[src/rtl/uvw_pkg.sv]
// Shared definitions for the uvw trace stages: violation codes, monitor
// state encoding and the sample counter width.
package uvw_pkg;

   localparam int unsigned COUNT_W = 16;

   localparam logic [1:0] VC_NONE = 2'd0;
   localparam logic [1:0] VC_SUM  = 2'd1;
   localparam logic [1:0] VC_VW   = 2'd2;
   localparam logic [1:0] VC_STEP = 2'd3;

   typedef enum logic [1:0] {
      EMPTY_HIST = 2'd0,
      TRACK      = 2'd1,
      FAULT      = 2'd2
   } mon_state_e;

   // Highest-priority failing check wins: SUM > VW > STEP.
   function automatic logic [1:0] vc_encode(input logic sum_f, input logic vw_f, input logic step_f);
      if (sum_f) begin
         return VC_SUM;
      end else if (vw_f) begin
         return VC_VW;
      end else if (step_f) begin
         return VC_STEP;
      end
      return VC_NONE;
   endfunction

endpackage

[src/rtl/uvw_fifo.sv]
// Parameterised synchronous FIFO with registered-pointer head output.
// UVW_MON_ASSERT_EN adds an occupancy-bound assertion.
module uvw_fifo #(
   parameter int unsigned DW    = 10,
   parameter int unsigned DEPTH = 4
) (
   input  logic          clk,
   input  logic          rst,
   input  logic          wr_en,
   input  logic [DW-1:0] wr_data,
   output logic          full,
   input  logic          rd_en,
   output logic [DW-1:0] rd_data,
   output logic          empty
);

   localparam int unsigned AW = $clog2(DEPTH);
   localparam int unsigned CW = $clog2(DEPTH + 1);

   logic [DEPTH-1:0][DW-1:0] mem_q, mem_d;
   logic [AW-1:0]            wr_ptr_q, wr_ptr_d;
   logic [AW-1:0]            rd_ptr_q, rd_ptr_d;
   logic [CW-1:0]            count_q, count_d;
   logic                     push, pop;

   assign full    = (count_q == CW'(DEPTH));
   assign empty   = (count_q == '0);
   assign push    = wr_en && !full;
   assign pop     = rd_en && !empty;
   assign rd_data = mem_q[rd_ptr_q];

   always_comb begin
      mem_d    = mem_q;
      wr_ptr_d = wr_ptr_q;
      rd_ptr_d = rd_ptr_q;
      count_d  = count_q;
      if (push) begin
         mem_d[wr_ptr_q] = wr_data;
         wr_ptr_d        = wr_ptr_q + 1'b1;
      end
      if (pop) begin
         rd_ptr_d = rd_ptr_q + 1'b1;
      end
      unique case ({push, pop})
         2'b10:   count_d = count_q + 1'b1;
         2'b01:   count_d = count_q - 1'b1;
         default: count_d = count_q;
      endcase
   end

   // Storage is cleared on reset so the head reads zero until the first push.
   always_ff @(posedge clk) begin
      if (rst) begin
         mem_q    <= '0;
         wr_ptr_q <= '0;
         rd_ptr_q <= '0;
         count_q  <= '0;
      end else begin
         mem_q    <= mem_d;
         wr_ptr_q <= wr_ptr_d;
         rd_ptr_q <= rd_ptr_d;
         count_q  <= count_d;
      end
   end

`ifdef UVW_MON_ASSERT_EN
   always_comb begin
      prop_occupancy: assert (count_q <= CW'(DEPTH));
   end
`endif

endmodule

[src/rtl/uvw_trace_monitor.sv]
// Checks each accepted (u,v,w) triple, buffers it with its verdict and keeps
// a sticky first-violation record. UVW_MON_ASSERT_EN enables prop_trace.
module uvw_trace_monitor
   import uvw_pkg::*;
#(
   parameter int unsigned WIDTH = 3,
   parameter int unsigned DEPTH = 4
) (
   input  logic               clk,
   input  logic               rst,
   input  logic               in_valid,
   output logic               in_ready,
   input  logic [WIDTH-1:0]   in_u,
   input  logic [WIDTH-1:0]   in_v,
   input  logic [WIDTH-1:0]   in_w,
   output logic               out_valid,
   input  logic               out_ready,
   output logic [WIDTH-1:0]   out_u,
   output logic [WIDTH-1:0]   out_v,
   output logic [WIDTH-1:0]   out_w,
   output logic               out_fail,
   output logic               viol,
   output logic [1:0]         viol_code,
   output logic [COUNT_W-1:0] sample_count
);

   localparam int unsigned DW = 3 * WIDTH + 1;

   logic               full, empty, push;
   logic               sum_fail, vw_fail, step_fail, any_fail;
   logic [WIDTH-1:0]   uv_sum, next_v;
   logic [DW-1:0]      wr_data, rd_data;

   mon_state_e         state_q, state_d;
   logic [WIDTH-1:0]   prev_v_q, prev_v_d;
   logic               viol_q, viol_d;
   logic [1:0]         viol_code_q, viol_code_d;
   logic [COUNT_W-1:0] count_q, count_d;

   assign in_ready = !full;
   assign push     = in_valid && !full;

   assign uv_sum    = in_u + in_v;
   assign next_v    = prev_v_q + 1'b1;
   assign sum_fail  = (uv_sum == WIDTH'(1));
   assign vw_fail   = (in_v != in_w);
   assign step_fail = (state_q != EMPTY_HIST) && (in_v != next_v);
   assign any_fail  = sum_fail || vw_fail || step_fail;

   assign wr_data = {any_fail, in_u, in_v, in_w};

   uvw_fifo #(
      .DW    (DW),
      .DEPTH (DEPTH)
   ) u_fifo (
      .clk     (clk),
      .rst     (rst),
      .wr_en   (in_valid),
      .wr_data (wr_data),
      .full    (full),
      .rd_en   (out_ready),
      .rd_data (rd_data),
      .empty   (empty)
   );

   assign out_valid                     = !empty;
   assign {out_fail, out_u, out_v, out_w} = rd_data;

   always_comb begin
      state_d     = state_q;
      prev_v_d    = prev_v_q;
      viol_d      = viol_q;
      viol_code_d = viol_code_q;
      count_d     = count_q;
      if (push) begin
         prev_v_d = in_v;
         if (count_q != '1) begin
            count_d = count_q + 1'b1;
         end
         // A failing first sample goes straight to FAULT so the flag still latches.
         unique case (state_q)
            EMPTY_HIST: state_d = any_fail ? FAULT : TRACK;
            TRACK:      state_d = any_fail ? FAULT : TRACK;
            default:    state_d = FAULT;
         endcase
         if (any_fail && (state_q != FAULT)) begin
            viol_d      = 1'b1;
            viol_code_d = vc_encode(sum_fail, vw_fail, step_fail);
         end
      end
   end

   always_ff @(posedge clk) begin
      if (rst) begin
         state_q     <= EMPTY_HIST;
         prev_v_q    <= '0;
         viol_q      <= 1'b0;
         viol_code_q <= VC_NONE;
         count_q     <= '0;
      end else begin
         state_q     <= state_d;
         prev_v_q    <= prev_v_d;
         viol_q      <= viol_d;
         viol_code_q <= viol_code_d;
         count_q     <= count_d;
      end
   end

   assign viol         = viol_q;
   assign viol_code    = viol_code_q;
   assign sample_count = count_q;

`ifdef UVW_MON_ASSERT_EN
   always_comb begin
      prop_trace: assert (!viol_q);
   end
`endif

endmodule
[config.mk]
export PLATFORM = ihp-sg13g2
export DESIGN_NAME = uvw_trace_monitor
export DESIGN_NICKNAME = d
export VERILOG_FILES = /design/src/rtl/uvw_pkg.sv /design/src/rtl/uvw_fifo.sv /design/src/rtl/uvw_trace_monitor.sv
export SDC_FILE = /design/constraint.sdc
export NUM_CORES = 1
export LEC_CHECK = 0
export BUFFER_PORTS_ARGS = -buffer_cell sg13g2_buf_1
export CAP_MARGIN = 20
export CORE_MARGIN = 25
export CORE_UTILIZATION = 58
export CTS_CLUSTER_DIAMETER = 100
export DETAILED_ROUTE_END_ITERATION = 10
export HOLD_SLACK_MARGIN = 0.03
export PLACE_DENSITY = 0.82
export SLEW_MARGIN = 30
export SYNTH_ARGS = -nofsm -noshare
export SYNTH_HDL_FRONTEND = slang
export SYNTH_SLANG_ARGS = --single-unit
export TNS_END_PERCENT = 20
[constraint.sdc]
create_clock -name clk -period 1.5 [get_ports clk]
set_input_delay 0.15 -clock clk [delete_from_list [all_inputs] [get_ports clk]]
set_output_delay 0.15 -clock clk [all_outputs]
set_load 0.05 [all_outputs]
==> results.cfg, run 1 <==
[finish]
num-fill-cells = 472
n_antenna_cell = 0
stdcell_area_um2 = 8010
fin_cells = 547
area_growth_pct = 21.5
drive_gt1_share_pct = 4.20
finalNetCount = 553

[global_route]
grt_use_total_pct = 7.29
grt_first_pass_wirelength_um = 20000
grt_pass1_vias = 3066
grt_overflow = 0
grt_max_degree = 17
antenna_found_initial = 0

[sta]
fin_crit_ns = 1.38
hold_viol = 0
drv_fanout = 1
setup-tns-final_ns = 0
rsz0062_at_grt = false
slew_viol_final = 0
slew_headroom_pct = 89.4
fmax_mhz = 724
setup_viol = 0
worst_pin_slew_ns = 0.265
finalClockSkew_ns = 0.00796
fin_crit_sh_pct = 92.1

[routing]
vias = 3155
drcViolationCount = 0
viasPerCell = 5.77
drt_iter0_drc = 216
routedWlPerCell_um = 23.0
firstDrtPassIters = 4
ant_nets = 0
routed_wl_um = 12600

[yosys]
ys_ff_latch = 71
synth_commonest_cells = 92 x nand2_1, 71 x dfrbpq_1, 56 x a21oi_1
synth_most_common_cell = nand2_1
ys_top_cells_by_area = dfrbpq_1 53%, nand2_1 10%, a21oi_1 7.7%
synth_warnings = 1
yosysTopAreaCellShare_pct = 52.7
syn_inst = 389
ys_types = 28
syn_area_per_cell_um2 = 17.0
yosysTopAreaCell = dfrbpq_1
netlist_area_um2 = 6600
ys_seq_area_share_pct = 52.7
synth-main-ff-cell = dfrbpq_1

[placement]
port_buffers = 43
dp.cells = 521
gp_congestion = 0.500
hpwl_um = 9870
place_area_um2 = 7570

[status]
violations = fanout limit
outcome = complete, but fails checks

[floorplan]
start_util_pct = 60.9
die_h_um = 157
die_w_um = 157
taps = 0
top_level_ports = 44
core_um2 = 10800
row_count = 27
dieArea_um2 = 24500

[setup_path]
cp_slowest_cell = dfrbpq_1
crit_top_cell = buf_1
criticalPathCategory = reg -> reg
path_delay_family = simple AND/OR/NAND/NOR gates
path_buf_inv = 2
cp-start-kind = flip-flop
crit_path_max_fanout = 5
endpoint_kind = flip-flop
cpPeakStageDelay_ns = 0.22
cp.arrival_ns = 1.58
crit_required_ns = 1.70
crit_chain = nor2_1 > a21o_1 > buf_1 > nor3_1 > buf_1 > nand2_1 > a21oi_1

[clocking]
cts_inserted_buffers = 17
clk_pin_slew_ns = 0.03
cts_setup_buffers = 0
clkSinkCount = 71
cts_max_level = 4
cts_tree = built
cts_root_buf = buf_4
clock_latency_ns = 0.33
ctsLongestPathBuffers = 2

[power]
ir_drop_mv = 6.92
p_leak_uw = 0.219
pwr_density_cell_nw_per_um2 = 584

[job]
drv_cap = 0

[min_path]
min_path_type = in -> reg
==> per-stage QoR <==
step	setup WS (ns)	hold slack [ns]	total power [µW]	utilization, %
final	0.118	0.0650	4680	74.0
after global routing	0.0215	0.0636	4840	74.0
after CTS	0.0612	0.0602	4700	74.0
after detailed placement	0.111	0.286	3360	69.9
after global placement	0.154	0.286	3330	69.9
after floorplan	0.0570	0.256	3200	-
==> worst reg2reg max path, stage delays in order, from the launching register on <==
cell      delay, ns
dfrbpq_1       0.22
nor2_1         0.08
a21o_1         0.21
buf_1          0.14
nor3_1         0.21
buf_1          0.22
nand2_1        0.10
a21oi_1        0.08
==> cell usage in the layout, fill, tap and decap left out <==
cell type,Yosys,layout
buf_2,2,2
a21o_1,3,3
nor4_1,3,3
o21ai_1,19,19
nor2b_1,8,8
mux4_1,10,10
or3_1,7,7
nor3_1,12,12
nor3_2,1,1
nand2_1,92,92
xnor2_1,8,8
nor4_2,1,1
nand3_1,11,11
and4_1,3,3
nand2b_1,3,3
buf_4,0,1
nand4_1,3,3
and3_1,3,3
or4_1,3,3
a221oi_1,4,4
tiehi,1,71
inv_1,17,26
a21oi_1,56,56
mux2_1,4,4
buf_8,0,17
xor2_1,4,4
nor2_1,15,15
dfrbpq_2,0,1
buf_1,23,84
nand3b_1,2,2
dfrbpq_1,71,70
==> per-layer routing <==
layer | vias to the layer above | GRT usage [%] | wire length, µm
Metal4 | 2 | 0.0376 | 435
Metal3 | 94 | 10.8 | 5280
Metal5 | - | 0 | 4
Metal2 | 1408 | 19.3 | 6850
Metal1 | 1651 | - | -
==> timing repair <==
action / 4_1_cts / 5_1_grt
endpoints found under the setup margin: 0 / 1
hold buffers: 0 / 0
resized for setup: 0 / 1
==> registers in the layout, indices dropped and copies added (netlist names) <==
register,cells
u_fifo.wr_ptr_q,2
prev_v_q,3
u_fifo.mem_q,40
u_fifo.count_q,3
state_q,2
sample_count,16
u_fifo.rd_ptr_q,2
viol_code,2
viol,1
==> cell families (layout without fill, tap and decap cells) <==
kind of cell	count (synthesis)	after routing	share of synthesized area [%]
AND/OR/NAND/NOR	167	167	21.7
other	1	71	0.110
XOR/XNOR	12	12	2.64
AO/OA/AOI/OAI	82	82	11.8
multiplexers	14	14	6.88
flip-flops	71	71	52.7
buffers and inverters	42	130	4.21
==> worst paths after layout <==
| kind | start | endpoint | slack (ns) | cells after the start |
|---|---|---|---|---|
| hold reg to reg | u_fifo.mem_q[15] | u_fifo.mem_q[15] | 0.30 | 2 |
| hold / removal | in_v[0] | prev_v_q[0] | 0.07 | 3 |
| setup / recovery | u_fifo.count_q[0] | u_fifo.mem_q[17] | 0.12 | 7 |
| setup reg to reg | u_fifo.count_q[0] | u_fifo.mem_q[17] | 0.12 | 7 |
==> area by class of cell <==
cell class | count | area, µm² | share of cell area, %
Tie cell | 71 | 515 | 6.43
Clock inverter | 9 | 49.0 | 0.611
Timing Repair Buffer | 87 | 651 | 8.13
Multi-Input combinational cell | 275 | 2830 | 35.3
Sequential cell | 71 | 3480 | 43.4
Inverter | 17 | 92.5 | 1.15
Clock buffer | 17 | 392 | 4.89
==> report_power, final <==
part | total [µW] | internal, µW | switching, µW
Sequential | 2760 | 2690 | 68.4
Clock | 1350 | 821 | 525
Combinational | 579 | 228 | 352
Power figures use the tool's default switching activity.
==> run 2: changes to the inputs <==
==> constraint.sdc (replaced) <==
create_clock -name clk -period 1.5 [get_ports clk]
set_input_delay 0 -clock clk [delete_from_list [all_inputs] [get_ports clk]]
set_output_delay 0 -clock clk [all_outputs]
set_load 0.05 [all_outputs]
==> results.cfg, run 2 (synthesis results as in run 1) <==
[clocking]
cts_inserted_buffers = 17
cts_root_buf = buf_4
cts_tree = built
ctsLongestPathBuffers = 2
post_cts_resized = 0
clkSinkCount = 71
clock_latency_ns = 0.33
cts_max_level = 4
clk_pin_slew_ns = 0.03
cts_setup_buffers = 0

[global_route]
grt_first_pass_wirelength_um = 20900
grt_use_total_pct = 7.60
grt_max_degree = 17
grt_pass1_vias = 3196
antenna_found_initial = 0
grt_overflow = 0

[floorplan]
top_level_ports = 44
start_util_pct = 60.9
core_um2 = 10800
dieArea_um2 = 24500
die_w_um = 157
taps = 0
die_h_um = 157
row_count = 27

[routing]
drt_iter0_drc = 189
routedWlPerCell_um = 23.4
viasPerCell = 5.75
ant_nets = 0
drcViolationCount = 0
firstDrtPassIters = 4
vias = 3210
routed_wl_um = 13100

[min_path]
min_path_type = in -> reg
hold_depth = 4

[setup_path]
path_depth = 4
crit_path_max_fanout = 4
path_buf_inv = 2
crit_required_ns = 1.71
endpoint_kind = flip-flop
cp-start-kind = flip-flop
crit_top_cell = dlygate4sd3_1
cpPeakStageDelay_ns = 0.41
path_delay_family = buffers and inverters
r2r_cells = 4
cp.arrival_ns = 1.63
cp_slowest_cell = dlygate4sd3_1
crit_chain = nand3b_1 > dlygate4sd3_1 > a221oi_1 > dlygate4sd3_1
criticalPathCategory = reg -> reg

[sta]
setup-tns-final_ns = 0
setup_viol = 0
setup_ws_ns = 0.0821
hold_viol = 0
finalClockSkew_ns = 0.00496
rsz0062_at_grt = false
slew_viol_final = 0
holdWs_ns = 0.285
fin_crit_ns = 1.42
slew_headroom_pct = 87.4
worst_pin_slew_ns = 0.317
drv_fanout = 1
fmax_mhz = 705
fin_crit_sh_pct = 94.5

[power]
ir_drop_mv = 7.09
pwr_density_cell_nw_per_um2 = 573
p_leak_uw = 0.206

[placement]
port_buffers = 43
gp_congestion = 0.498
hpwl_um = 9790
pre_cts_slack_ns = 0.168
place_area_um2 = 7540

[job]
drv_cap = 0

[finish]
final_core_util_pct = 75.9
multi_input_area_um2 = 2830
final_cell_mix = 92 x nand2_1, 78 x buf_1, 71 x dfrbpq_1, 71 x tiehi, 56 x a21oi_1
finalNetCount = 564
num-fill-cells = 479
n_antenna_cell = 0
area_growth_pct = 24.5
final_common_cell = nand2_1
top_register = u_fifo.mem_q
stdcell_area_um2 = 8210
drive_gt1_share_pct = 4.48
largest_reg_flops = 40
seqCellArea_um2 = 3480

[status]
outcome = complete, but fails checks
violations = fanout limit
-- run 2: cell types whose count changed in the layout (fill, tap and decap cells not counted), sizes merged --
cell,change
dlygate4sd3,+14
buf,-3
-- run 2: where the power goes --
group / switching, µW / internal (µW) / total (µW)
Combinational: 359 / 245 / 604
Clock: 532 / 820 / 1350
Sequential: 64.9 / 2690 / 2750
Total: 956 / 3750 / 4710
-- run 2: metrics by stage --
stage          power [µW]  instances
2_1_floorplan        3200        459
3_3_place_gp         3330        518
3_5_place_dp         3350        518
4_1_cts              4720        558
5_1_grt              4880        558
6_report             4710        558
-- run 2: final cells by class --
class / instances / share of cell area [%]
multi-input cells: 275 / 34.5
clock inverters: 9 / 0.596
clock buffers: 17 / 4.77
repair buffers: 98 / 10.4
inverters: 17 / 1.13
tie cells: 71 / 6.27
flip-flops and latches: 71 / 42.3
-- run 2: final timing paths --
check	startpoint	endpoint	slack, ns
worst min register to register	viol	viol	0.29
worst max-delay path	u_fifo.count_q[1]	u_fifo.count_q[2]	0.08
worst min-delay path	in_u[1]	u_fifo.mem_q[17]	0.29
worst max register to register	u_fifo.count_q[1]	u_fifo.count_q[2]	0.08
-- run 2: timing repair --
action	4_1_cts	5_1_grt
endpoints found under the hold margin	36	0
setup endpoints to repair	0	0
hold buffers	14	0
-- run 2: worst reg2reg max path, delay by kind of cell, from the launching register on --
family,cells,stage delay (ns)
AOI/OAI and AO/OA,1,0.16
buffers and inverters,2,0.81
DFF,1,0.21
and+or+nand+nor,1,0.12
-- run 2: metal layers --
metal   share of wire [%]  routed length, µm  GRT usage (%)
Metal5                  0                  0              0
Metal4                5.1                666         0.0563
Metal3                 41               5310           10.6
Metal2                 54               7090           21.0
==> run 3: changes to the inputs <==
--- a/config.mk
+++ b/config.mk
@@ -8,12 +8,12 @@
 export BUFFER_PORTS_ARGS = -buffer_cell sg13g2_buf_1
 export CAP_MARGIN = 20
 export CORE_MARGIN = 25
-export CORE_UTILIZATION = 58
+export CORE_UTILIZATION = 35
 export CTS_CLUSTER_DIAMETER = 100
 export DETAILED_ROUTE_END_ITERATION = 10
 export HOLD_SLACK_MARGIN = 0.03
-export PLACE_DENSITY = 0.82
-export SLEW_MARGIN = 30
+export PLACE_DENSITY = 0.54
+export SLEW_MARGIN = 10
 export SYNTH_ARGS = -nofsm -noshare
 export SYNTH_HDL_FRONTEND = slang
 export SYNTH_SLANG_ARGS = --single-unit
==> results.cfg, run 3 (synthesis results as in run 1) <==
[status]
outcome = complete, but fails checks
violations = fanout limit

[routing]
drt_iter0_drc = 114
routed_wl_um = 13000
viasPerCell = 5.40
drcViolationCount = 0
firstDrtPassIters = 4
ant_nets = 0
vias = 3028
routedWlPerCell_um = 23.2

[sta]
hold_viol = 0
fmax_mhz = 715
worst_pin_slew_ns = 0.322
fin_crit_sh_pct = 93.3
slew_viol_final = 0
fin_crit_ns = 1.40
finalClockSkew_ns = 0.00843
holdWs_ns = 0.247
rsz0062_at_grt = false
setup_viol = 0
setup-tns-final_ns = 0
drv_fanout = 1
slew_headroom_pct = 87.1

[global_route]
grt_overflow = 0
grt_use_total_pct = 5.15
grt_max_degree = 17
grt_pass1_vias = 3181
grt_first_pass_wirelength_um = 21000
antenna_found_initial = 0

[clocking]
cts_root_buf = buf_4
clock_latency_ns = 0.33
clk_pin_slew_ns = 0.03
cts_max_level = 4
ctsLongestPathBuffers = 2
clkSinkCount = 71
cts_tree = built
post_cts_resized = 0
cts_inserted_buffers = 17

[floorplan]
core_um2 = 18100
die_h_um = 187
top_level_ports = 44
start_util_pct = 36.4
taps = 0
dieArea_um2 = 35100
die_w_um = 187
row_count = 35

[setup_path]
crit_path_max_fanout = 4
crit_required_ns = 1.72
cp.arrival_ns = 1.62
endpoint_kind = flip-flop
cp-start-kind = flip-flop
crit_top_cell = dlygate4sd3_1
cp_slowest_cell = dlygate4sd3_1
cpPeakStageDelay_ns = 0.41
criticalPathCategory = reg -> reg
crit_chain = nand3b_1 > dlygate4sd3_1 > a221oi_1 > dlygate4sd3_1

[finish]
finalNetCount = 567
largest_reg_flops = 40
drive_gt1_share_pct = 4.10
seqCellArea_um2 = 3480
multi_input_area_um2 = 2830
final_common_cell = nand2_1
n_antenna_cell = 0
top_register = u_fifo.mem_q
area_growth_pct = 25.0
final_cell_mix = 92 x nand2_1, 83 x buf_1, 71 x dfrbpq_1, 71 x tiehi, 56 x a21oi_1
num-fill-cells = 1127

[job]
drv_cap = 0

[power]
power_uw = 4700
p_leak_uw = 0.642
pwr_density_cell_nw_per_um2 = 570
ir_drop_mv = 5.55

[min_path]
min_path_type = in -> reg

[placement]
gp_congestion = 0.475
hpwl_um = 10100
port_buffers = 43
run 3: changes by cell type in the layout (fill, tap and decap cells not counted), sizes merged:
| cell | previous run | this run |
|---|---|---|
| buf | 101 | 104 |
run 3: through the flow:
step                      util, %  cell area, µm²  cells  setup WS [ns]
after CTS                    45.4            8220    557          0.100
after floorplan                 -            7100    459         0.0570
final                        45.6            8250    561          0.101
after global routing         45.6            8250    561        0.00638
after global placement       41.7            7550    517          0.178
after detailed placement     41.7            7550    517          0.114
run 3: final timing paths:
check,startpoint,endpoint,slack (ns),cells after the start
worst max-delay path,u_fifo.count_q[1],u_fifo.count_q[2],0.10,4
worst min-delay path,rst,sample_count[6],0.25,3
worst max register to register,u_fifo.count_q[1],u_fifo.count_q[2],0.10,4
worst min register to register,viol,viol,0.29,2
run 3: layout make-up:
class / count / area share, %
Timing Repair Buffer: 101 / 10.8
Clock inverter: 9 / 0.594
Inverter: 17 / 1.12
Clock buffer: 17 / 4.75
Multi-Input combinational cell: 275 / 34.3
Sequential cell: 71 / 42.2
Tie cell: 71 / 6.25
run 3: per-layer routing:
metal	part of all wire (%)	up-vias	routed length, µm	global-route usage, %
Metal5	0	-	0	0
Metal4	0.63	0	82	0
Metal3	45	16	5840	8.29
Metal2	55	1345	7100	12.8
Metal1	-	1667	-	-
run 3: where the power goes:
part,internal (µW),switching [µW]
Clock,821,530
Combinational,246,343
Sequential,2690,69.0
Total,3750,942
run 3: worst max-delay path: cells and delay by family (launching register included):
kind | cells | cell delay, ns
AND/OR/NAND/NOR | 1 | 0.12
flip-flops | 1 | 0.21
buffers and inverters | 2 | 0.81
AO/OA/AOI/OAI | 1 | 0.15
run 3: what timing repair did:
item / 4_1_cts / 5_1_grt
hold buffers: 14 / 0
endpoints found under the setup margin: 0 / 2
setup buffers: 0 / 4
endpoints found under the hold margin: 33 / 0
